[src/rtl/alu_share_arbiter.sv]
// Round-robin front end that lets two requesters share one external ALU.
// Each operation runs IDLE -> EXEC -> RESP; the response is held until its owner takes it.
module alu_share_arbiter #(
    parameter int WIDTH   = 32,
    parameter int NUM_OPS = 9
) (
    input  logic             clk,
    input  logic             rst,
    input  logic [1:0]       req_valid,
    output logic [1:0]       req_ready,
    input  logic [WIDTH-1:0] req0_a,
    input  logic [WIDTH-1:0] req0_b,
    input  logic [3:0]       req0_ctrl,
    input  logic [WIDTH-1:0] req1_a,
    input  logic [WIDTH-1:0] req1_b,
    input  logic [3:0]       req1_ctrl,
    output logic [1:0]       rsp_valid,
    input  logic [1:0]       rsp_ready,
    output logic [WIDTH-1:0] rsp_result,
    output logic [3:0]       rsp_flags,
    output logic             rsp_err,
    output logic [WIDTH-1:0] alu_a,
    output logic [WIDTH-1:0] alu_b,
    output logic [3:0]       alu_control,
    input  logic [WIDTH-1:0] alu_result,
    input  logic [3:0]       alu_flags,
    output logic             busy
);
    typedef enum logic [1:0] {IDLE, EXEC, RESP} state_t;

    localparam logic [4:0] NUM_OPS_L = 5'(NUM_OPS);
    localparam logic [3:0] CTRL_NOP  = 4'd8;

    state_t            state_reg;
    logic [WIDTH-1:0]  a_reg;
    logic [WIDTH-1:0]  b_reg;
    logic [3:0]        ctrl_reg;
    logic              illegal_reg;
    logic              owner_reg;
    logic              last_reg;
    logic [1:0]        rsp_valid_reg;
    logic [WIDTH-1:0]  rsp_result_reg;
    logic [3:0]        rsp_flags_reg;
    logic              rsp_err_reg;

    logic [1:0]        grant;
    logic              gid;
    logic [WIDTH-1:0]  sel_a;
    logic [WIDTH-1:0]  sel_b;
    logic [3:0]        sel_ctrl;
    logic              sel_illegal;

    // Grant depends only on req_valid and the pointer; a tie goes to whoever was not served last.
    always_comb begin
        grant = 2'b00;
        gid   = 1'b0;
        if (state_reg == IDLE) begin
            unique case (req_valid)
                2'b01:   begin gid = 1'b0;      grant = 2'b01; end
                2'b10:   begin gid = 1'b1;      grant = 2'b10; end
                2'b11:   begin gid = ~last_reg; grant = last_reg ? 2'b01 : 2'b10; end
                default: begin gid = 1'b0;      grant = 2'b00; end
            endcase
        end
    end

    assign sel_a       = gid ? req1_a    : req0_a;
    assign sel_b       = gid ? req1_b    : req0_b;
    assign sel_ctrl    = gid ? req1_ctrl : req0_ctrl;
    assign sel_illegal = ({1'b0, sel_ctrl} >= NUM_OPS_L);

    always_ff @(posedge clk) begin
        if (rst) begin
            state_reg      <= IDLE;
            a_reg          <= '0;
            b_reg          <= '0;
            ctrl_reg       <= '0;
            illegal_reg    <= 1'b0;
            owner_reg      <= 1'b0;
            last_reg       <= 1'b1;
            rsp_valid_reg  <= 2'b00;
            rsp_result_reg <= '0;
            rsp_flags_reg  <= '0;
            rsp_err_reg    <= 1'b0;
        end else begin
            unique case (state_reg)
                IDLE: begin
                    if (grant != 2'b00) begin
                        a_reg       <= sel_a;
                        b_reg       <= sel_b;
                        // Illegal codes are turned into a nop so the ALU never sees them.
                        ctrl_reg    <= sel_illegal ? CTRL_NOP : sel_ctrl;
                        illegal_reg <= sel_illegal;
                        owner_reg   <= gid;
                        last_reg    <= gid;
                        state_reg   <= EXEC;
                    end
                end
                EXEC: begin
                    rsp_result_reg <= illegal_reg ? '0 : alu_result;
                    rsp_flags_reg  <= illegal_reg ? 4'b0000 : alu_flags;
                    rsp_err_reg    <= illegal_reg;
                    rsp_valid_reg  <= owner_reg ? 2'b10 : 2'b01;
                    state_reg      <= RESP;
                end
                RESP: begin
                    if (rsp_ready[owner_reg]) begin
                        rsp_valid_reg <= 2'b00;
                        state_reg     <= IDLE;
                    end
                end
                default: state_reg <= IDLE;
            endcase
        end
    end

    assign req_ready   = grant;
    assign alu_a       = a_reg;
    assign alu_b       = b_reg;
    assign alu_control = ctrl_reg;
    assign rsp_valid   = rsp_valid_reg;
    assign rsp_result  = rsp_result_reg;
    assign rsp_flags   = rsp_flags_reg;
    assign rsp_err     = rsp_err_reg;
    assign busy        = (state_reg != IDLE);
endmodule

[config.mk]
export PLATFORM = asap7
export DESIGN_NAME = alu_share_arbiter
export DESIGN_NICKNAME = d
export VERILOG_FILES = /design/src/rtl/alu_share_arbiter.sv
export SDC_FILE = /design/constraint.sdc
export NUM_CORES = 1
export LEC_CHECK = 0
export ABC_AREA = 1
export BUFFER_PORTS_ARGS = -buffer_cell BUFx2_ASAP7_75t_R
export CORE_MARGIN = 1
export CORE_UTILIZATION = 50
export CORNER = BC
export DETAILED_ROUTE_END_ITERATION = 12
export PLACE_DENSITY = 0.95
export SETUP_SLACK_MARGIN = 50.0
export SYNTH_ARGS = -nofsm -noshare
export SYNTH_HDL_FRONTEND = slang
export SYNTH_SLANG_ARGS = --single-unit
[constraint.sdc]
# times in ps, capacitances in fF
create_clock -name clk -period 260 [get_ports clk]
set_clock_uncertainty 15 [all_clocks]
set_input_delay 26 -clock clk [delete_from_list [all_inputs] [get_ports clk]]
set_output_delay 26 -clock clk [all_outputs]
set_load 5 [all_outputs]
==> results of run 1 <==
cell usage after synthesis, drive strengths merged:
cell type / number / area [sq um]
OAI22: 64 / 9.331
AO221: 1 / 0.1458
NAND3: 2 / 0.3208
AND3: 1 / 0.08748
NOR2: 72 / 6.415
AOI211: 2 / 0.3499
AOI21: 10 / 1.166
BUF: 53 / 5.147
AND2: 3 / 0.2624
AO21: 39 / 3.412
NAND2: 86 / 7.698
OA211: 36 / 4.199
DFFHQN: 112 / 32.66
OAI21: 68 / 7.932
INV: 120 / 5.293
cell type report:
type                    instances  area, sq um  share of cell area (%)
repair buffers                764        57.74                   40.39
clock buffers                  12        2.027                   1.418
flip-flops and latches        112        32.69                   22.87
multi-input cells             385        41.54                   29.06
inverters                     120        5.322                   3.723
well taps                      94        2.741                   1.918
clock inverters                 4       0.8894                  0.6222
routing by layer:
metal | part of all wire, % | vias up | routed length (microns)
M6 | 0.028 | 0 | 1
M1 | - | 3610 | -
M2 | 27 | 5066 | 964
M5 | 8.9 | 2 | 315
M4 | 11 | 277 | 396
M7 | 0 | - | 0
M3 | 53 | 1074 | 1876
per-stage QoR:
step | utilization, % | total power, uW | area, sq um | worst slack, ps
after floorplan | - | 1302 | 84.42 | 57.04
after global placement | 63.94 | 1465 | 105.2 | 48.00
after detailed placement | 63.94 | 1470 | 105.2 | 43.13
after CTS | 75.47 | 2011 | 124.1 | 52.13
after global routing | 86.91 | 2196 | 142.9 | 31.61
final | 86.91 | 2162 | 142.9 | 23.20
logic make-up (layout without fill, tap and decap cells):
group	count (synthesis)	after routing	share of synthesized area, %
AOI/OAI and AO/OA	220	220	31.43
and+or+nand+nor	164	165	17.51
buffers and inverters	173	900	12.37
DFF	112	112	38.69
path summary, 6_finish.rpt:
path                                  to  slack (ps)  cells after the start
max             illegal_reg$_SDFFE_PP0P_          23                      6
min          rsp_result[11]$_SDFFE_PP0P_           3                      4
max reg2reg     illegal_reg$_SDFFE_PP0P_          23                      6
min reg2reg        alu_a[7]$_SDFFE_PP0P_          34                      3
placed cells by master (no fill, tap or decap), drive strengths merged:
master / n
BUF: 776
AND3: 1
AOI211: 2
NOR2: 73
OAI22: 64
AOI21: 10
DFFHQN: 112
INV: 122
AO221: 1
CKINVDC: 2
OAI21: 68
NAND2: 86
AO21: 39
OA211: 36
AND2: 3
NAND3: 2
repair_timing:
| item | CTS | global route |
|---|---|---|
| hold buffers | 208 | 238 |
| setup buffers | 5 | 10 |
| setup endpoints to repair | 60 | 69 |
| resized for setup | 8 | 11 |
| gates cloned | 1 | 0 |
| hold endpoints to repair | 110 | 67 |
| pin swaps | 2 | 6 |
power groups by stage:
| stage | Sequential (uW) | Combinational, uW | Clock, uW |
|---|---|---|---|
| final | 788 | 881 | 493 |
| after CTS | 782 | 745 | 484 |
| after floorplan | 805 | 497 | 0 |
| after global routing | 790 | 901 | 505 |
| after detailed placement | 807 | 663 | 0 |
| after global placement | 806 | 659 | 0 |
worst max-delay path, stage by stage, from the launching register on:
cell,delay (ps)
DFFHQNx2,54
NAND2x2,19
AOI21x1,19
BUFx16f,24
OAI21x1,22
OAI21x1,11
AOI21x1,10
==> impl_metrics.env, run 1 <==
export IMPL_fin_crit_ps=236.8
export IMPL_path_max_fanout=65
export IMPL_top_level_ports=288
export IMPL_clkPwrFrac_pct=22.8
export IMPL_area_delta_synth_final_pct=69.33
export IMPL_yosysSeqAreaShare_pct=38.69
export IMPL_report_final_slew_viol_count=0
export IMPL_timing_hold_ws_ps=2.638
export IMPL_outcome="complete, no violations"
export IMPL_grt_max_degree=104
export IMPL_m4_usage_pct=6.081
export IMPL_synth_cells=669
export IMPL_fp_dieW_microns=14.99
export IMPL_die_area_sq_um=224.8
export IMPL_p_sw_share_pct=36.87
export IMPL_coreArea_sq_um=164.5
export IMPL_num_rows=47
export IMPL_place_inst=1013
export IMPL_min_path_type="in -> reg"
export IMPL_clock_latency_ps=52
export IMPL_routedWlPerCell_microns=2.384
export IMPL_p_int_uw=1365
export IMPL_m3_usage_pct=30.41
export IMPL_numCtsBuffers=9
export IMPL_cts_tree="built"
export IMPL_post_route_drc_count=0
export IMPL_synth_nets=847
export IMPL_vias=10030
export IMPL_finalNonFillerCells=1491
export IMPL_grt_pass1_vias=8051
export IMPL_dr_pass1_iters=4
export IMPL_p_per_area_nw_per_um2=15120
export IMPL_drive_gt1_share_pct=59.48
export IMPL_cts_sinks=112
export IMPL_ys_warn_count=1
export IMPL_switching_power_uw=797.1
export IMPL_drt_initial_drc_count=229
export IMPL_synth_avg_cell_area_sq_um=0.1262
export IMPL_hold_violations=0
export IMPL_fillCellCount=500
export IMPL_grt_busiest_layer="M3"
export IMPL_grt_pass1_wl_mm=4.039
export IMPL_ys_seq_elements=112
export IMPL_crit_type="reg -> reg"
export IMPL_netlist_cell_type_count=22
export IMPL_io_buffers=287
export IMPL_arrival_ps=265
export IMPL_initial_utilization_pct=51.33
export IMPL_final_antenna_net_count=0
export IMPL_rsz0062_at_grt="yes"
export IMPL_synth_area_sq_um=84.42
export IMPL_clk_path_buf_depth=2
export IMPL_wirelength_mm=3.554
export IMPL_viasPerCell=6.726
export IMPL_setup_tns_ps=0
export IMPL_grt_util_m2_pct=25.88
export IMPL_fin_nets=1570
export IMPL_hp_start="alu_result[11]"
export IMPL_place_congestion=0.5825
export IMPL_cp_required_ps=288
export IMPL_worst_pin_slew_ps=194.8
export IMPL_critPathLaunch="state_reg[1]$_SDFFE_PP0P_"
export IMPL_antenna_cells=0
export IMPL_clk_pin_slew_ps=28
export IMPL_combinationalPowerShare_pct=40.8
export IMPL_setup_viol=0
export IMPL_fmax_mhz=4223
export IMPL_critPathCaptureType="flip-flop"
export IMPL_slew_headroom_pct=39.12
export IMPL_cap_violations=0
export IMPL_r2r_start="state_reg[1]$_SDFFE_PP0P_"
export IMPL_vdd_drop_max_mv=7.089
export IMPL_dp_hpwl_mm=1.554
export IMPL_htree_levels=3
export IMPL_seqPwrFrac_pct=36.4
export IMPL_critPathLaunchType="flip-flop"
export IMPL_grt_overflow_total=0
export IMPL_dieHeight_microns=14.99
export IMPL_grt_use_total_pct=14.11
export IMPL_p_leak_uw=0.08379
export IMPL_cts_root_buf="BUFx4"
export IMPL_post_route_period_util_pct=91.08
Power figures use the tool's default switching activity.
==> run 2, diff against run 1 <==
--- a/config.mk
+++ b/config.mk
@@ -12,6 +12,7 @@
 export CORNER = BC
 export DETAILED_ROUTE_END_ITERATION = 12
 export PLACE_DENSITY = 0.95
+export RECOVER_POWER = 25
 export SETUP_SLACK_MARGIN = 50.0
 export SYNTH_ARGS = -nofsm -noshare
 export SYNTH_HDL_FRONTEND = slang
==> impl_metrics.env, run 2 (synthesis results as in run 1) <==
export IMPL_outcome="complete, no violations"
export IMPL_cts_root_buf="BUFx4"
export IMPL_dp_hpwl_mm=1.554
export IMPL_grt_overflow_total=0
export IMPL_top_level_ports=288
export IMPL_postPlaceCellArea_sq_um=105.2
export IMPL_final_common_cell="BUFx2"
export IMPL_worst_pin_slew_ps=217.3
export IMPL_m3WireLength_mm=1.873
export IMPL_grt_pass1_wl_mm=4.039
export IMPL_fin_area_sq_um=142.9
export IMPL_cts_tree="built"
export IMPL_area_delta_synth_final_pct=69.28
export IMPL_slew_headroom_pct=32.10
export IMPL_holdPathStages=4
export IMPL_wl_m4_microns=401
export IMPL_routedWlPerCell_microns=2.384
export IMPL_setup_tns_ps=0
export IMPL_rsz0062_at_grt="yes"
export IMPL_io_buffers=287
export IMPL_coreArea_sq_um=164.5
export IMPL_dieHeight_microns=14.99
export IMPL_setup_viol=0
export IMPL_initial_utilization_pct=51.33
export IMPL_critPathCaptureType="flip-flop"
export IMPL_clock_latency_ps=52
export IMPL_cp_required_ps=288
export IMPL_crit_type="reg -> reg"
export IMPL_viasPerCell=6.728
export IMPL_grt_max_degree=104
export IMPL_finalNonFillerCells=1491
export IMPL_drt_initial_drc_count=232
export IMPL_place_congestion=0.5825
export IMPL_hold_violations=0
export IMPL_fmax_mhz=4243
export IMPL_min_path_type="in -> reg"
export IMPL_grt_use_total_pct=14.11
export IMPL_place_inst=1013
export IMPL_dr_pass1_iters=4
export IMPL_cap_violations=0
export IMPL_top_layer="M6"
export IMPL_p_leak_uw=0.08369
export IMPL_numCtsBuffers=9
export IMPL_final_antenna_net_count=0
export IMPL_p_per_area_nw_per_um2=15120
export IMPL_vdd_drop_max_mv=7.085
export IMPL_grt_pass1_vias=8051
export IMPL_num_rows=47
export IMPL_fp_dieW_microns=14.99
export IMPL_critPathLaunchType="flip-flop"
export IMPL_reg2reg_depth=6
export IMPL_arrival_ps=264
export IMPL_cts_sinks=112
export IMPL_post_route_period_util_pct=90.64
export IMPL_wirelength_mm=3.554
export IMPL_clk_path_buf_depth=2
export IMPL_antenna_cells=0
export IMPL_die_area_sq_um=224.8
export IMPL_drive_gt1_share_pct=59.34
export IMPL_fin_nets=1570
export IMPL_clk_pin_slew_ps=28
export IMPL_wl_m2_microns=960
export IMPL_post_route_drc_count=0
export IMPL_final_util_pct=86.89
export IMPL_vias=10030
export IMPL_final_cell_mix="BUFx2, INVx1, DFFHQNx1"
export IMPL_htree_levels=3
export IMPL_report_final_slew_viol_count=0
export IMPL_fin_crit_ps=235.7
export IMPL_path_max_fanout=65
[run 2: cell type report]
type / instances / area (sq um)
clock inverters: 4 / 0.8894
multi-input cells: 385 / 41.54
well taps: 94 / 2.741
repair buffers: 764 / 57.72
fillers: 502 / 21.56
inverters: 120 / 5.307
flip-flops and latches: 112 / 32.67
clock buffers: 12 / 2.027
[run 2: worst max-delay path, stage by stage (launching register included)]
cell and delay, ps:
DFFHQNx1 52, NAND2x2 21, AOI21x1 18, BUFx16f 23
OAI21x1 22, OAI21x1 11, AOI21x1 10
[run 2: power by group]
| part | internal [uW] | switching, uW | leakage [uW] |
|---|---|---|---|
| Sequential | 758 | 29.4 | 0.0181 |
| Combinational | 376 | 505 | 0.0633 |
| Clock | 230 | 262 | 0.00227 |
[run 2: path summary, 6_finish.rpt]
kind                            slack, ps                     endpoint                 startpoint
worst max register to register         24     illegal_reg$_SDFFE_PP0P_  state_reg[1]$_SDFFE_PP0P_
worst max-delay path                   24     illegal_reg$_SDFFE_PP0P_  state_reg[1]$_SDFFE_PP0P_
worst min register to register         34        alu_a[7]$_SDFFE_PP0P_      alu_a[7]$_SDFFE_PP0P_
worst min-delay path                    3  rsp_result[11]$_SDFFE_PP0P_             alu_result[11]
[run 2: what timing repair did]
action,4_1_cts,5_1_grt
cloned,1,0
pin swaps,2,6
hold endpoints to repair,110,67
gates resized for setup,8,11
setup buffers,5,10
hold buffers,208,238
setup endpoints to repair,60,69
[run 2: metrics by stage]
step | setup slack [ps] | power (uW) | hold slack [ps]
floorplan | 57.04 | 1302 | 13.65
global placement | 48.00 | 1465 | 25.71
detailed placement | 43.13 | 1470 | 25.23
CTS | 52.13 | 2011 | -30.89
global route | 30.18 | 2195 | 0.4002
finish | 24.33 | 2161 | 2.679
[run 2: per-layer routing]
metal | track usage [%] | up-vias
M1 | - | 3610
M2 | 25.88 | 5054
M3 | 30.41 | 1085
M4 | 6.081 | 281
M5 | 6.253 | 2
M6 | 0 | 0
M7 | 0 | -
==> run 3, diff against run 2 <==
--- a/config.mk
+++ b/config.mk
@@ -10,7 +10,9 @@
 export CORE_MARGIN = 1
 export CORE_UTILIZATION = 50
 export CORNER = BC
+export CTS_CLUSTER_SIZE = 24
 export DETAILED_ROUTE_END_ITERATION = 12
+export MAX_ROUTING_LAYER = M5
 export PLACE_DENSITY = 0.95
 export RECOVER_POWER = 25
 export SETUP_SLACK_MARGIN = 50.0
==> impl_metrics.env, run 3 (synthesis results as in run 1) <==
export IMPL_post_route_drc_count=0
export IMPL_fp_dieW_microns=14.99
export IMPL_grt_pass1_wl_mm=3.974
export IMPL_worst_pin_slew_ps=169.5
export IMPL_hp_start="alu_result[23]"
export IMPL_wirelength_mm=3.469
export IMPL_p_leak_uw=0.08352
export IMPL_slowest_stage="DFFHQNx1"
export IMPL_setup_viol=0
export IMPL_post_route_period_util_pct=82.57
export IMPL_grt_overflow_total=0
export IMPL_layout_setup_ws_ps=45.33
export IMPL_place_congestion=0.6232
export IMPL_grt_use_total_pct=17.94
export IMPL_clk_pin_slew_ps=29
export IMPL_final_antenna_net_count=0
export IMPL_vias=9843
export IMPL_fillCellCount=522
export IMPL_cpPeakStageDelay_ps=56
export IMPL_final_common_cell="BUFx2"
export IMPL_min_path_type="in -> reg"
export IMPL_holdPathEnd="rsp_result[23]$_SDFFE_PP0P_"
export IMPL_postPlaceCellArea_sq_um=105.1
export IMPL_arrival_ps=238
export IMPL_outcome="complete, no violations"
export IMPL_path_max_fanout=19
export IMPL_drt_initial_drc_count=156
export IMPL_antenna_cells=0
export IMPL_cts_sinks=112
export IMPL_hold_violations=0
export IMPL_clk_path_buf_depth=2
export IMPL_seq_area_sq_um=32.67
export IMPL_grt_pass1_vias=7959
export IMPL_clock_latency_ps=51
export IMPL_fin_crit_ps=214.7
export IMPL_setup_tns_ps=0
export IMPL_r2r_start="state_reg[1]$_SDFFE_PP0P_"
export IMPL_report_final_slew_viol_count=0
export IMPL_fmax_mhz=4658
export IMPL_p_per_area_nw_per_um2=14250
export IMPL_cts_tree="built"
export IMPL_cts_root_buf="BUFx4"
export IMPL_dp_slack_ps=50.99
export IMPL_numCtsBuffers=9
export IMPL_top_level_ports=288
export IMPL_m3_usage_pct=29.65
export IMPL_grt_max_degree=67
export IMPL_critPathLaunchType="flip-flop"
export IMPL_drive_gt1_share_pct=59.87
export IMPL_cpMostUsedCell="NAND2x2"
export IMPL_coreArea_sq_um=164.5
export IMPL_io_buffers=287
export IMPL_multiInputGateArea_sq_um=41.74
export IMPL_dp_hpwl_mm=1.576
export IMPL_slew_headroom_pct=47.04
export IMPL_routedWlPerCell_microns=2.325
export IMPL_crit_type="reg -> reg"
export IMPL_grt_util_m2_pct=26.34
export IMPL_viasPerCell=6.597
export IMPL_holdPathStages=4
export IMPL_fin_area_sq_um=142.5
export IMPL_critPathCaptureType="flip-flop"
export IMPL_htree_levels=3
export IMPL_rsz0062_at_grt="yes"
export IMPL_initial_utilization_pct=51.33
export IMPL_area_delta_synth_final_pct=68.84
export IMPL_dieHeight_microns=14.99
export IMPL_num_rows=47
export IMPL_vdd_drop_max_mv=4.549
export IMPL_final_cell_mix="BUFx2, INVx1, DFFHQNx1"
export IMPL_reg2reg_depth=8
export IMPL_dr_pass1_iters=4
export IMPL_grt_busiest_layer="M3"
export IMPL_r2r_end="alu_a[17]$_SDFFE_PP0P_"
export IMPL_cap_violations=0
export IMPL_cp_required_ps=284
export IMPL_fin_nets=1572
export IMPL_die_area_sq_um=224.8
export IMPL_regToRegSetupSlack_ps=45
export IMPL_worstPathCellList="NAND2x2 > BUFx6f > NOR2x2 > NAND2x2 > BUFx3 > BUFx12f > NOR2x1 > OAI22x1"
export IMPL_m4_usage_pct=4.875
## run 3: cell types whose count changed in the layout (fill, tap and decap cells not counted), sizes merged
| cell | change |
|---|---|
| INV | +2 |
| NOR2 | -1 |
## run 3: how the worst max path moves through the flow
stage,endpoint,slack (ps),cells after the start,startpoint
finish,alu_a[17]$_SDFFE_PP0P_,45,8,state_reg[1]$_SDFFE_PP0P_
global route,alu_a[17]$_SDFFE_PP0P_,39,8,state_reg[1]$_SDFFE_PP0P_
CTS,req_ready[1],47,5,last_reg$_SDFFE_PP1P_
detailed placement,alu_a[19]$_SDFFE_PP0P_,51,5,state_reg[1]$_SDFFE_PP0P_
global placement,illegal_reg$_SDFFE_PP0P_,56,6,state_reg[1]$_SDFFE_PP0P_
floorplan,alu_a[10]$_SDFFE_PP0P_,57,7,state_reg[1]$_SDFFE_PP0P_
## run 3: worst max-delay path, delay by kind of cell, from the launching register on
| kind | cells | cell delay [ps] |
|---|---|---|
| AND/OR/NAND/NOR | 4 | 59 |
| flip-flops | 1 | 56 |
| buffers and inverters | 3 | 53 |
| AO/OA/AOI/OAI | 1 | 11 |
## run 3: report_power, final
| part | internal [uW] | switching, uW |
|---|---|---|
| logic | 382 | 506 |
| clock network | 106 | 250 |
| registers | 758 | 29.1 |
## run 3: cell type report
| class | count | area share (%) |
|---|---|---|
| Inverter | 120 | 3.723 |
| Clock buffer | 9 | 0.6444 |
| Sequential cell | 112 | 22.92 |
| Tap cell | 94 | 1.923 |
| Multi-Input combinational cell | 384 | 29.29 |
| Clock inverter | 6 | 0.7467 |
| Timing Repair Buffer | 767 | 40.75 |
## run 3: stage by stage
stage	utilization (%)	hold WS (ps)	cells	power, uW
floorplan	-	13.65	669	1302
global placement	63.91	25.66	1017	1466
detailed placement	63.91	25.50	1017	1472
CTS	74.65	-28.98	1245	1874
global route	86.67	1.345	1492	2066
finish	86.67	2.983	1492	2031
## run 3: timing repair
item                                   4_1_cts  5_1_grt
setup buffers                                4       15
pin swaps                                    1        8
setup endpoints to repair                   54       67
gates resized for setup                      2       36
hold buffers                               209      232
endpoints found under the hold margin      110       70
## run 3: layer usage
metal  wire length [microns]  part of all wire (%)
M5                       248                   7.1
M6                         0                     0
M7                         0                     0
M2                       953                    27
M4                       423                    12
M3                      1843                    53
